`src/rtl/stepper_if.sv`:
```
// Command/status bundle between the move controller and the stepper phase sequencer.
// The master issues moves; the slave (sequencer) reports progress and drives the phase bus.
interface stepper_if #(
  parameter int PERIOD_W = 16,
  parameter int COUNT_W  = 8
);
  logic                start;
  logic                dir;
  logic [COUNT_W-1:0]  steps;
  logic [PERIOD_W-1:0] period;
  logic                abort;
  logic                busy;
  logic                done;
  logic [COUNT_W-1:0]  remaining;
  logic [1:0]          selector;
  logic [3:0]          salida;

  modport master (
    output start, dir, steps, period, abort,
    input  busy, done, remaining, selector, salida
  );

  modport slave (
    input  start, dir, steps, period, abort,
    output busy, done, remaining, selector, salida
  );
endinterface

```
`src/rtl/stepper_phase_sequencer.sv`:
```
// Full-step 4-phase stepper sequencer: accepts a move (steps, dir, period) and
// advances a 2-bit phase selector once per period, decoding it onto a one-hot bus.
module stepper_phase_sequencer #(
  parameter int PERIOD_W = 16,
  parameter int COUNT_W  = 8
) (
  input  logic     clk,
  input  logic     rst_n,
  stepper_if.slave bus
);

  typedef enum logic [1:0] {
    ST_IDLE,
    ST_RUN,
    ST_DONE
  } state_e;

  state_e              state_q, state_d;
  logic [PERIOD_W-1:0] presc_q, presc_d;
  logic [PERIOD_W-1:0] period_q, period_d;
  logic                dir_q, dir_d;
  logic [COUNT_W-1:0]  remaining_q, remaining_d;
  logic [1:0]          selector_q, selector_d;
  logic                tick;

  assign tick = (presc_q == period_q);

  // NOTE: every output of this block gets a hold default first, so no path can infer a latch.
  always_comb begin
    state_d     = state_q;
    presc_d     = presc_q;
    period_d    = period_q;
    dir_d       = dir_q;
    remaining_d = remaining_q;
    selector_d  = selector_q;

    unique case (state_q)
      ST_IDLE: begin
        if (bus.start) begin
          dir_d       = bus.dir;
          period_d    = bus.period;
          remaining_d = bus.steps;
          presc_d     = '0;
          state_d     = (bus.steps == '0) ? ST_DONE : ST_RUN;
        end
      end

      ST_RUN: begin
        // Abort takes priority over a coincident step tick.
        if (bus.abort) begin
          state_d = ST_IDLE;
        end else if (tick) begin
          presc_d     = '0;
          selector_d  = dir_q ? selector_q + 2'd1 : selector_q - 2'd1;
          remaining_d = remaining_q - 1'b1;
          if (remaining_q == COUNT_W'(1)) begin
            state_d = ST_DONE;
          end
        end else begin
          presc_d = presc_q + 1'b1;
        end
      end

      ST_DONE: begin
        remaining_d = '0;
        state_d     = ST_IDLE;
      end

      default: state_d = ST_IDLE;
    endcase
  end

  // NOTE: sequential state uses non-blocking assignments so all flops update together at the edge.
  always_ff @(posedge clk or negedge rst_n) begin
    if (!rst_n) begin
      state_q     <= ST_IDLE;
      presc_q     <= '0;
      period_q    <= '0;
      dir_q       <= 1'b0;
      remaining_q <= '0;
      selector_q  <= 2'b00;
    end else begin
      state_q     <= state_d;
      presc_q     <= presc_d;
      period_q    <= period_d;
      dir_q       <= dir_d;
      remaining_q <= remaining_d;
      selector_q  <= selector_d;
    end
  end

  // Phase decode stays live in IDLE so the motor keeps holding torque.
  always_comb begin
    unique case (selector_q)
      2'b00:   bus.salida = 4'b1000;
      2'b01:   bus.salida = 4'b0001;
      2'b10:   bus.salida = 4'b0010;
      default: bus.salida = 4'b0100;
    endcase
  end

  assign bus.busy      = (state_q == ST_RUN);
  assign bus.done      = (state_q == ST_DONE);
  assign bus.remaining = remaining_q;
  assign bus.selector  = selector_q;

endmodule

```
`src/flat_wrapper.sv`:
```
// flat-port wrapper written by rule: the top's interface ports become plain ports
module stepper_phase_sequencer_flat 
#(
  parameter int PERIOD_W = 16,
  parameter int COUNT_W  = 8
)
  (clk, rst_n, bus_start, bus_dir, bus_steps, bus_period, bus_abort, bus_busy, bus_done, bus_remaining, bus_selector, bus_salida);
  stepper_if #(.PERIOD_W(PERIOD_W), .COUNT_W(COUNT_W)) bus_i ();
  input  logic clk;
  input  logic rst_n;
  input wire logic [$bits(bus_i.start)-1:0] bus_start;
  input wire logic [$bits(bus_i.dir)-1:0] bus_dir;
  input wire logic [$bits(bus_i.steps)-1:0] bus_steps;
  input wire logic [$bits(bus_i.period)-1:0] bus_period;
  input wire logic [$bits(bus_i.abort)-1:0] bus_abort;
  output wire logic [$bits(bus_i.busy)-1:0] bus_busy;
  output wire logic [$bits(bus_i.done)-1:0] bus_done;
  output wire logic [$bits(bus_i.remaining)-1:0] bus_remaining;
  output wire logic [$bits(bus_i.selector)-1:0] bus_selector;
  output wire logic [$bits(bus_i.salida)-1:0] bus_salida;
  assign bus_i.start = bus_start;
  assign bus_i.dir = bus_dir;
  assign bus_i.steps = bus_steps;
  assign bus_i.period = bus_period;
  assign bus_i.abort = bus_abort;
  assign bus_busy = bus_i.busy;
  assign bus_done = bus_i.done;
  assign bus_remaining = bus_i.remaining;
  assign bus_selector = bus_i.selector;
  assign bus_salida = bus_i.salida;
  stepper_phase_sequencer #(.PERIOD_W(PERIOD_W), .COUNT_W(COUNT_W)) u_core (.clk(clk), .rst_n(rst_n), .bus(bus_i));
endmodule
```
`config.mk`:
```
export PLATFORM = asap7
export DESIGN_NAME = stepper_phase_sequencer_flat
export DESIGN_NICKNAME = d
export VERILOG_FILES = /design/src/rtl/stepper_if.sv /design/src/rtl/stepper_phase_sequencer.sv /design/src/flat_wrapper.sv
export SDC_FILE = /design/constraint.sdc
export NUM_CORES = 1
export LEC_CHECK = 0
export CAP_MARGIN = 20
export CORE_ASPECT_RATIO = 1.4
export CORE_UTILIZATION = 50
export CORNER = WC
export CTS_BUF_LIST = BUFx4_ASAP7_75t_R
export DETAILED_ROUTE_END_ITERATION = 6
export DONT_BUFFER_PORTS = 1
export GPL_ROUTABILITY_DRIVEN = 0
export MAX_ROUTING_LAYER = M5
export PLACE_DENSITY = 0.7
export REMOVE_ABC_BUFFERS = 1
export SETUP_SLACK_MARGIN = 40.0
export SLEW_MARGIN = 10
export SYNTH_ARGS = -nofsm -noshare
export SYNTH_HDL_FRONTEND = slang
export SYNTH_SLANG_ARGS = --single-unit
```
`constraint.sdc`:
```
# times in ps, capacitances in fF
create_clock -name clk -period 440 [get_ports clk]
set_input_delay 22 -clock clk [delete_from_list [all_inputs] [get_ports clk]]
set_output_delay 22 -clock clk [all_outputs]
set_load 10 [all_outputs]
```
Word level (Yosys, flattened, before mapping)
Cells that the tools add are included.

Eq/ne operators: 11. Multiplexer cells: 16. Bitwise operators: 1. Reduce and logical (&&, ||, !) cells: 10. Add/subtract/negate cells: 4.

Operators with widths (count): 16-bit 2-to-1 mux (3); 16-bit case mux with 2 select lines (1); 8-bit 2-to-1 mux (3); 8-bit case mux with 3 select lines (1); 16-bit by 1-bit adder with 16-bit output (second input constant) (1); 16-bit == test (1); 2-bit 2-to-1 mux (6); 4-bit case mux with 3 select lines (1); 3-bit AND reduction (3); 8-bit by 1-bit == test with 1-bit output (second input constant) (1); 8-bit logical NOT (1); 8-bit by 1-bit subtractor with 8-bit output (second input constant) (1); 3-bit by 2-bit inequality test with 1-bit output (second input constant) (2); 2-bit by 1-bit == test with 1-bit output (second input constant) (2); 2-bit == test (second input constant) (2); 2-bit logical NOT (2); 2-bit inequality test (second input constant) (2); 2-bit case mux with 2 select lines (1); 4-bit AND reduction (1); 3-bit nonzero test (1); 2-bit by 1-bit adder with 2-bit output (second input constant) (1); 2-bit by 1-bit inequality test with 1-bit output (second input constant) (1); 2-bit AND reduction (1); 2-bit nonzero test (1); 2 further kinds (2).

Input port bits: 29. Register bits after elaboration: 45.

Longest topological paths before layout
Gate-level depths: netlist of run 1.

Depth in word-level cells: 5. Mapped depth: 9. Depth with buffers taken out: 7.

Worst setup path before layout of run 1
Ideal clock, no wire load.

Path kind: flip-flop to flip-flop. Start: register u_core.state_q[1]. End: register u_core.presc_q[6]. Data arrival time: 451.5 ps. Setup slack: -44.7 ps. Cell stages (with the launch flop): 8. Path through: DFFASRHQNx1 > INVx3 > OR4x1 > OR3x1 > BUFx3 > OR3x1 > XOR2x2 > AND2x4.

Word-level cells in the longest chain between the ends: 3.

Ends and longest elaborated chain: from (decl) (line stepper_phase_sequencer.sv:18) `state_e state_q, state_d;`; from (signal assigned) (line stepper_phase_sequencer.sv:83) `state_q <= state_d;`; 2-bit by 1-bit == test with 1-bit output or 2-bit logical NOT (tied branches) (line stepper_phase_sequencer.sv:37) `unique case (state_q)`; 2-bit inequality test (no line) or 2-bit nonzero test (tied branches); 3-bit AND reduction (no line); to (signal assigned) (line stepper_phase_sequencer.sv:84) `presc_q <= presc_d;`; to (decl) (line stepper_phase_sequencer.sv:19) `logic [PERIOD_W-1:0] presc_q, presc_d;`.

Several ways; a longest one is shown, not always the timed one. A chain may end at the register's enable or synchronous reset.

Final worst setup path of run 1
Start: register u_core.presc_q[0]. End: register u_core.remaining_q[7] (netlist: u_core.bus.remaining[7]).

Word-level cells in the longest chain between the ends: 3.

Ends and longest elaborated chain: 16-bit == test (line stepper_phase_sequencer.sv:26) `assign tick = (presc_q == period_q);`; 2-bit by 1-bit inequality test with 1-bit output (no line); 4-bit AND reduction (no line); to (signal assigned) (line stepper_phase_sequencer.sv:87) `remaining_q <= remaining_d;`; to (decl) (line stepper_phase_sequencer.sv:22) `logic [COUNT_W-1:0] remaining_q, remaining_d;`.

No other way between the ends.

==> impl_metrics.yaml, run 1 <==
status:
  outcome: "complete, but fails checks"
  violations: "setup timing"
placed_design:
  placed_area_um2: 44.8
  port_buffers: 0
  place_hpwl_um: 549
clocking:
  root_buffer: "BUFx4"
  cts_made_buffers: 5
  clk_path_buf_depth: 2
  htreeDepth: 2
  insertion_delay_ps: 83
  clock_sinks: 45
  clk_pin_slew_ps: 38
  cts_tree: "done"
floorplan:
  die_x_um: 9.41
  core_area_um2: 75.3
  initial_core_util: 0.510
  io_pins: 45
  die_area_um2: 116
  dieHeight_um: 12.4
  rows: 38
sta:
  hold_viol: 0
  setup_ws_ps: -18.1
  rsz0062_at_grt: "true"
  max_freq_ghz: 2.18
  finalCritPeriodShare: 1.04
  finalMaxSlewViolations: 0
  fin_skew_ps: 5.41
  fin_crit_ps: 458
  tightest_slew_ps: 155
  finalSetupViolations: 22
  slew_headroom: 0.516
worst_setup_path:
  path_cells: "BUFx3 -> XNOR2x2 -> AND4x1 -> AND5x2 -> BUFx6f -> NAND2x2 -> OR4x1 -> OA211x2"
  worstReg2RegStart: "u_core.presc_q[0]$_DFFE_PN0P_"
  r2r_cells: 8
  worstPathRequired_ps: 517
  worst-path-max-fanout: 5
  critPathMaxStageDelay_ps: 106
  endpoint_kind: "register"
  critPathArrivalTime_ps: 535
  cp.buffers_inverters: 2
  cp_slowest_cell: "DFFASRHQNx1"
  r2r-end: "u_core.bus.remaining[7]$_DFFE_PN0P_"
  cp-start-kind: "register"
  critPathKind: "register to register"
  cpLargestDelayFamily: "simple AND/OR/NAND/NOR gates"
  reg2reg_slack_ps: -18
power_and_ir_drop:
  powerDensity_nw_per_um2: 8770
  switching_share: 0.418
  p_leak_nw: 516
  p_comb_frac: 0.565
  p_seq_frac: 0.323
  p_clk_frac: 0.111
  internal_power_uw: 263
  vdd_drop_max_mv: 2.09
  power.net_switching_uw: 189
yosys:
  synthCells: 251
  yosys_warnings: 1
  synth_compound_area_frac: 0.162
  synthAdderAreaFrac: 0
  synth-xor-area-share: 0.102
  synth_ff_type: "DFFASRHQNx1"
  ys_ff_latch: 45
  synthSimpleGateAreaFrac: 0.234
  netlist_area_um2: 38.4
  synth.distinct_cells: 38
  async_flop_share: 1.00
  avgSynthCellArea_um2: 0.153
  synth_comb_area_leader: "simple AND/OR/NAND/NOR gates"
  seq_area_frac_synth: 0.444
flow_run:
  drv_cap: 0
final_layout:
  drive_gt1_frac: 0.465
  fillers: 387
  area_delta_synth_final_pct: 34.4
  fin_nets: 441
  final_area_um2: 51.7
  final_util: 0.686
  seqCellArea_um2: 17.1
  multi_input_area_um2: 19.3
  num_antenna_cells: 0
routing:
  vias_per_cell: 5.84
  dr_wl_m3_um: 416
  dr.pass1.iters: 4
  wl_um: 759
  route.m4.wl_um: 64
  ant_nets: 0
  drc: 0
  wl_m2_um: 254
  num_vias: 2856
  drt_iter0_markers: 50
  wl_per_cell_um: 1.55
hold_path:
  hp-start: "bus_steps[3]"
  hold_end: "u_core.bus.remaining[3]$_DFFE_PN0P_"
  hold_path.class: "input pin to register"
  holdPathStages: 3
global_routing:
  grt.total_usage: 0.111
  grt-ovfl-total: 0
  grt_max_degree: 46
  grt_pass1_wl_um: 1270
  grt_pass1_vias: 2821
[power groups by stage]
stage / clock network, mW / registers, mW / logic, mW
CTS: 0.0511 / 0.146 / 0.254
detailed placement: 0 / 0.148 / 0.232
floorplan: 0 / 0.151 / 0.182
global route: 0.0537 / 0.149 / 0.266
global placement: 0 / 0.148 / 0.231
finish: 0.0505 / 0.146 / 0.256
[through the flow]
step                      setup TNS, ps  cells  worst slack (ps)  hold slack (ps)  power [mW]
after floorplan                   -2517    281              -149            -6.25       0.333
after global placement             -189    404             -17.7            -5.18       0.380
after detailed placement           -241    404             -21.0            -5.08       0.381
after CTS                          -240    487             -16.9             3.73       0.451
after global routing               -499    489             -28.9             4.49       0.469
final                              -153    489             -18.1             4.98       0.453
[area by class of cell]
type | instances | area share
clock inverters | 2 | 0.00254
tie cells | 45 | 0.0381
flip-flops and latches | 45 | 0.330
repair buffers | 123 | 0.183
clock buffers | 6 | 0.0119
multi-input cells | 173 | 0.374
well taps | 76 | 0.0429
inverters | 19 | 0.0175
[routing by layer]
layer  share of wire  global-route usage  up-vias
M2              0.33               0.164     1533
M4             0.084              0.0229       29
M1                 -                   -     1143
M6                 0                   -        0
M7                 0                   -        -
M3              0.55               0.199      151
M5             0.032              0.0241        0
[kinds of logic (layout without fill, tap and decap cells)]
family                    after synthesis  in the layout
and+or+nand+nor                        91             92
AOI/OAI and AO/OA                      57             57
DFF                                    45             45
buffers and inverters                  33            150
xor gates and xnor gates               24             24
other                                   1             45
[worst max-delay path by stage]
stage                                        from                                   to  slack [ps]  cells past startpoint
CTS                 u_core.presc_q[1]$_DFFE_PN0P_       u_core.presc_q[11]$_DFFE_PN0P_         -17                      8
floorplan           u_core.state_q[0]$_DFFE_PN0P_        u_core.presc_q[2]$_DFFE_PN0P_        -149                      3
global placement    u_core.presc_q[1]$_DFFE_PN0P_       u_core.presc_q[10]$_DFFE_PN0P_         -18                      8
global route        u_core.presc_q[0]$_DFFE_PN0P_  u_core.bus.remaining[7]$_DFFE_PN0P_         -29                      8
detailed placement  u_core.presc_q[1]$_DFFE_PN0P_       u_core.presc_q[10]$_DFFE_PN0P_         -21                      8
finish              u_core.presc_q[0]$_DFFE_PN0P_  u_core.bus.remaining[7]$_DFFE_PN0P_         -18                      8
[registers in the layout (all words and copies together) (netlist names)]
register and flops:
u_core.bus.remaining 8, u_core.bus.selector 2, u_core.dir_q 1, u_core.period_q 16, u_core.presc_q 16, u_core.state_q 2
[cells in the final DEF, fill, tap and decap left out, drive strengths merged]
cell type and n:
AND2 14, AND3 15, AND4 4, AND5 3, AO21 25, AO22 1
AO221 2, AO31 2, AO32 7, AO33 1, AOI21 2, BUF 129
DFFASRHQN 45, INV 21, NAND2 14, NAND3 1, NOR2 18, NOR3 1
OA21 5, OA211 4, OA22 1, OAI21 7, OR2 2, OR3 11
OR4 5, OR5 4, TIEHI 45, XNOR2 20, XOR2 4
[cell usage after synthesis, types with 6 or more instances]
| master | count | share of area |
|---|---|---|
| OR3x1 | 11 | 0.025 |
| AND3x1 | 12 | 0.027 |
| AO21x1 | 24 | 0.055 |
| AO32x1 | 7 | 0.021 |
| DFFASRHQNx1 | 45 | 0.44 |
| AND2x2 | 12 | 0.027 |
| NAND2x1 | 12 | 0.027 |
| BUFx2 | 6 | 0.011 |
| INVx1 | 18 | 0.020 |
| NOR2x1 | 18 | 0.041 |
| OAI21x1 | 7 | 0.021 |
| XNOR2x2 | 15 | 0.063 |
[repair_timing]
item | in CTS | in global routing
cloned | 1 | 0
hold endpoints to repair | 68 | 2
pin swaps | 9 | 5
setup buffers | 7 | 1
endpoints found under the setup margin | 37 | 38
hold buffers | 67 | 1
[tightest hold or removal path, delay by kind of cell]
| family | cells | cell delay (ps) |
|---|---|---|
| buf+inv | 1 | 25 |
| compound gates | 2 | 67 |
Note: power is estimated with default switching activity, not from simulation.
==> run 2: changes to the inputs <==
--- a/config.mk
+++ b/config.mk
@@ -14,7 +14,7 @@
 export DONT_BUFFER_PORTS = 1
 export GPL_ROUTABILITY_DRIVEN = 0
 export MAX_ROUTING_LAYER = M5
-export PLACE_DENSITY = 0.7
+export PLACE_DENSITY = 0.68
 export REMOVE_ABC_BUFFERS = 1
 export SETUP_SLACK_MARGIN = 40.0
 export SLEW_MARGIN = 10
==> constraint.sdc (replaced) <==
# times in ps, capacitances in fF
create_clock -name clk -period 546 [get_ports clk]
set_input_delay 27.3 -clock clk [delete_from_list [all_inputs] [get_ports clk]]
set_output_delay 27.3 -clock clk [all_outputs]
set_load 10 [all_outputs]
==> run 2 against run 1 <==
Net effect: the run now ends clean; sequential power decreased by 16%; count of clock-buffer cells in the layout decreased by 1; critical endpoint is now u_core.presc_q[8]$_DFFE_PN0P_; hold slack improved by 0.42 ps; flip-flop and latch count unchanged; clock power decreased by 20%; combinational power decreased by 25%.
==> impl_metrics.yaml, run 2 (same netlist as run 1, synthesis figures left out) <==
sta:
  fin_tns_setup_ps: 0
  fin_skew_ps: 6.42
  fin_crit_ps: 486
  hold_viol: 0
  max_freq_ghz: 2.06
  slew_headroom: 0.432
  finalSetupViolations: 0
  setup_ws_ps: 59.9
  tightest_slew_ps: 182
  finalCritPeriodShare: 0.890
  rsz0062_at_grt: "false"
  finalMaxSlewViolations: 0
worst_setup_path:
  r2r_cells: 6
  critPathArrivalTime_ps: 566
  critPathKind: "register to register"
  worstPathRequired_ps: 626
  worst-path-max-fanout: 13
  cp-start-kind: "register"
  r2r-end: "u_core.presc_q[8]$_DFFE_PN0P_"
  reg2reg_slack_ps: 60
  endpoint_kind: "register"
  worstReg2RegStart: "u_core.presc_q[1]$_DFFE_PN0P_"
clocking:
  clk_path_buf_depth: 2
  insertion_delay_ps: 84
  root_buffer: "BUFx4"
  clk_pin_slew_ps: 41
  cts_tree: "done"
  clock_sinks: 45
  htreeDepth: 2
  post-cts-setup-buffers: 0
  cts_made_buffers: 5
floorplan:
  die_area_um2: 116
  dieHeight_um: 12.4
  initial_core_util: 0.510
  core_area_um2: 75.3
  io_pins: 45
  die_x_um: 9.41
  rows: 38
final_layout:
  final_cell_mix: "77 x BUFx2, 45 x DFFASRHQNx1, 45 x TIEHIx1"
  drive_gt1_frac: 0.393
  fin_nets: 397
  layout_commonest_cell: "BUFx2"
  area_delta_synth_final_pct: 24.9
  stdcell_count: 445
  num_antenna_cells: 0
routing:
  drt_iter0_markers: 55
  vias_per_cell: 6.08
  ant_nets: 0
  drc: 0
  wl_per_cell_um: 1.70
  wl_um: 757
  dr.pass1.iters: 4
  num_vias: 2704
global_routing:
  grt_pass1_vias: 2701
  grt_max_degree: 46
  grt-ovfl-total: 0
  grt.total_usage: 0.108
  grt_pass1_wl_um: 1220
power_and_ir_drop:
  powerDensity_nw_per_um2: 7380
  vdd_drop_max_mv: 1.84
  p_leak_nw: 445
hold_path:
  hp-start: "bus_start"
  hold_path.class: "input pin to register"
  hold_end: "u_core.bus.remaining[1]$_DFFE_PN0P_"
  holdPathStages: 3
flow_run:
  drv_cap: 0
placed_design:
  dpl.cell_count: 369
  place_hpwl_um: 525
  port_buffers: 0
  dpl_worst_slack_ps: 56.3
status:
  outcome: "completed"
[run 2: cell types whose count changed in the layout (fill, tap and decap cells not counted), sizes merged]
| cell | before | now |
|---|---|---|
| NAND2 | 14 | 13 |
| BUF | 129 | 85 |
| INV | 21 | 22 |
[run 2: how the worst max path moves through the flow]
stage,depth (start not counted),start,endpoint,slack (ps)
after global placement,5,u_core.presc_q[1]$_DFFE_PN0P_,u_core.presc_q[15]$_DFFE_PN0P_,61
after global routing,6,u_core.presc_q[1]$_DFFE_PN0P_,u_core.presc_q[8]$_DFFE_PN0P_,47
after CTS,5,u_core.presc_q[1]$_DFFE_PN0P_,u_core.presc_q[15]$_DFFE_PN0P_,49
after detailed placement,5,u_core.presc_q[1]$_DFFE_PN0P_,u_core.presc_q[15]$_DFFE_PN0P_,56
after floorplan,3,u_core.state_q[0]$_DFFE_PN0P_,u_core.presc_q[2]$_DFFE_PN0P_,-43
final,6,u_core.presc_q[1]$_DFFE_PN0P_,u_core.presc_q[8]$_DFFE_PN0P_,60
[run 2: per-layer routing]
| metal | share of wire | up-vias | wire (um) | global-route usage |
|---|---|---|---|---|
| M1 | - | 1053 | - | - |
| M2 | 0.33 | 1500 | 248 | 0.150 |
| M3 | 0.56 | 122 | 421 | 0.196 |
| M4 | 0.081 | 29 | 61 | 0.0282 |
| M5 | 0.033 | 0 | 25 | 0.0260 |
| M6 | 0 | 0 | 0 | - |
| M7 | 0 | - | 0 | - |
[run 2: through the flow]
step / hold slack (ps) / cell area, um^2 / utilization / power [mW]
floorplan: -0.948 / 39.0 / - / 0.269
global placement: 0.525 / 42.2 / 0.559 / 0.288
detailed placement: 0.606 / 42.2 / 0.559 / 0.289
CTS: 4.04 / 48.0 / 0.637 / 0.354
global route: 4.80 / 48.0 / 0.637 / 0.367
finish: 5.40 / 48.0 / 0.637 / 0.354
[run 2: what timing repair did]
| action | 4_1_cts | 5_1_grt |
|---|---|---|
| endpoints found under the hold margin | 70 | 0 |
| endpoints found under the setup margin | 0 | 1 |
| hold buffers | 68 | 0 |
[run 2: layout make-up]
type / instances / area (um^2)
timing repair buffer: 80 / 5.99
clock inverter: 3 / 0.219
fill: 407 / 27.4
multi-input combinational: 172 / 19.2
sequential: 45 / 17.1
tie: 45 / 1.97
tap: 76 / 2.22
inverter: 19 / 0.860
clock buffer: 5 / 0.510
[run 2: where the power goes]
part | switching (mW) | total [mW] | internal [mW] | leakage, nW
registers | 0.0264 | 0.123 | 0.0966 | 95.4
clock network | 0.0258 | 0.0405 | 0.0147 | 11.4
logic | 0.0994 | 0.191 | 0.0909 | 339
total | 0.152 | 0.354 | 0.202 | 445
[run 2: critical path: stages (launching register included)]
cell and delay [ps]:
DFFASRHQNx1 117, XNOR2x1 45, AND4x1 50, AND5x2 76, AO21x2 48, OAI21x1 57
OA211x2 87
==> run 3: changes to the inputs <==
--- a/config.mk
+++ b/config.mk
@@ -13,6 +13,7 @@
 export DETAILED_ROUTE_END_ITERATION = 6
 export DONT_BUFFER_PORTS = 1
 export GPL_ROUTABILITY_DRIVEN = 0
+export HOLD_SLACK_MARGIN = 8.0
 export MAX_ROUTING_LAYER = M5
 export PLACE_DENSITY = 0.68
 export REMOVE_ABC_BUFFERS = 1
==> run 3 against run 2 <==
Net effect: count of clock-buffer cells in the layout did not move; flip-flop and latch count did not move; maximum frequency barely moved; first-iteration DRC count fell by 27%; critical path depth did not move; core utilization rose by 0.29 points; combinational power barely moved; clock skew fell by 0.14 ps; register-to-register slack barely moved; via count barely moved; largest power group unchanged.
==> impl_metrics.yaml, run 3 (same netlist as run 1, synthesis figures left out) <==
floorplan:
  die_area_um2: 116
  dieHeight_um: 12.4
  core_area_um2: 75.3
  die_x_um: 9.41
  io_pins: 45
  rows: 38
  initial_core_util: 0.510
hold_path:
  hold_path.class: "input pin to register"
  holdPathStages: 2
clocking:
  cts_tree: "done"
  clk_path_buf_depth: 2
  clk_pin_slew_ps: 41
  cts_made_buffers: 5
  clock_sinks: 45
  insertion_delay_ps: 84
  htreeDepth: 2
  root_buffer: "BUFx4"
worst_setup_path:
  worstPathRequired_ps: 625
  path_depth: 6
  path_cells: "XNOR2x1 -> AND4x1 -> AND5x2 -> AO21x2 -> OAI21x1 -> OA211x2"
  cpLargestDelayFamily: "compound AO/OA/AOI/OAI gates"
  cp_slowest_cell: "DFFASRHQNx1"
  critPathKind: "register to register"
  critPathArrivalTime_ps: 566
  critPathMaxStageDelay_ps: 117
  cp-start-kind: "register"
  worst-path-max-fanout: 13
  r2r_cells: 6
  cp.buffers_inverters: 0
  endpoint_kind: "register"
routing:
  drt_iter0_markers: 40
  vias_per_cell: 6.03
  dr_wl_m3_um: 423
  wl_um: 760
  top_layer: "M5"
  ant_nets: 0
  wl_per_cell_um: 1.70
  dr.pass1.iters: 3
  wl_m2_um: 251
  num_vias: 2703
  route.m4.wl_um: 59
  drc: 0
sta:
  tightest_slew_ps: 181
  finalMaxSlewViolations: 0
  max_freq_ghz: 2.06
  rsz0062_at_grt: "false"
  fin_crit_ps: 486
  slew_headroom: 0.433
  finalCritPeriodShare: 0.890
  fin_skew_ps: 6.27
  hold_viol: 0
  setup_ws_ps: 59.8
  finalSetupViolations: 0
power_and_ir_drop:
  p_clk_frac: 0.114
  powerDensity_nw_per_um2: 7370
  vdd_drop_max_mv: 1.84
  p_seq_frac: 0.346
  internal_power_uw: 203
  power.net_switching_uw: 152
  p_leak_nw: 448
  finalPower_uw: 355
  p_comb_frac: 0.540
  switching_share: 0.427
global_routing:
  grt.total_usage: 0.109
  grt_max_degree: 46
  grt_pass1_wl_um: 1220
  grt-ovfl-total: 0
  grt_pass1_vias: 2710
flow_run:
  drv_cap: 0
final_layout:
  final_cell_mix: "80 x BUFx2, 45 x DFFASRHQNx1, 45 x TIEHIx1"
  fin_nets: 400
  layout_commonest_cell: "BUFx2"
  drive_gt1_frac: 0.398
  area_delta_synth_final_pct: 25.5
  num_antenna_cells: 0
placed_design:
  port_buffers: 0
  place_hpwl_um: 525
  dpl_worst_slack_ps: 56.3
status:
  outcome: "completed"
[run 3: area by class of cell]
| class | instances | area, um^2 |
|---|---|---|
| Clock buffer | 5 | 0.510 |
| Multi-Input combinational cell | 172 | 19.2 |
| Sequential cell | 45 | 17.1 |
| Clock inverter | 3 | 0.219 |
| Timing Repair Buffer | 83 | 6.21 |
| Tap cell | 76 | 2.22 |
| Tie cell | 45 | 1.97 |
| Fill cell | 407 | 27.1 |
| Inverter | 19 | 0.860 |
[run 3: power by group through the flow]
stage | registers [mW] | clock network, mW | logic, mW
finish | 0.123 | 0.0405 | 0.192
global route | 0.125 | 0.0434 | 0.199
CTS | 0.123 | 0.0413 | 0.191
detailed placement | 0.125 | 0 | 0.164
global placement | 0.125 | 0 | 0.163
floorplan | 0.122 | 0 | 0.147
[run 3: layer usage]
metal,GRT usage,up-vias
M5,0.0256,0
M2,0.150,1495
M1,-,1059
M4,0.0279,26
M6,-,0
M3,0.198,123
M7,-,-
[run 3: what timing repair did]
action                                  CTS  global route
hold endpoints to repair                 72             3
hold buffers                             70             1
endpoints found under the setup margin    0             1
setup buffers                             0             0
[run 3: path summary, 6_finish.rpt]
kind / from / to / slack, ps
worst max register to register: u_core.presc_q[1]$_DFFE_PN0P_ / u_core.presc_q[8]$_DFFE_PN0P_ / 60
worst min-delay path: bus_steps[3] / u_core.state_q[0]$_DFFE_PN0P_ / 12
worst min register to register: u_core.presc_q[3]$_DFFE_PN0P_ / u_core.presc_q[3]$_DFFE_PN0P_ / 114
max in group asynchronous: rst_n / u_core.bus.remaining[4]$_DFFE_PN0P_ / 465
worst max-delay path: u_core.presc_q[1]$_DFFE_PN0P_ / u_core.presc_q[8]$_DFFE_PN0P_ / 60
min in group asynchronous: rst_n / u_core.bus.remaining[6]$_DFFE_PN0P_ / 29
[run 3: metrics by stage]
step                instances  hold WS, ps  cell area [um^2]  setup TNS, ps   util
floorplan                 281       -0.948              39.0           -123      -
global placement          369        0.525              42.2              0  0.559
detailed placement        369        0.606              42.2              0  0.559
CTS                       447         9.12              48.1              0  0.639
global route              448         9.44              48.2              0  0.640
finish                    448         11.9              48.2              0  0.640
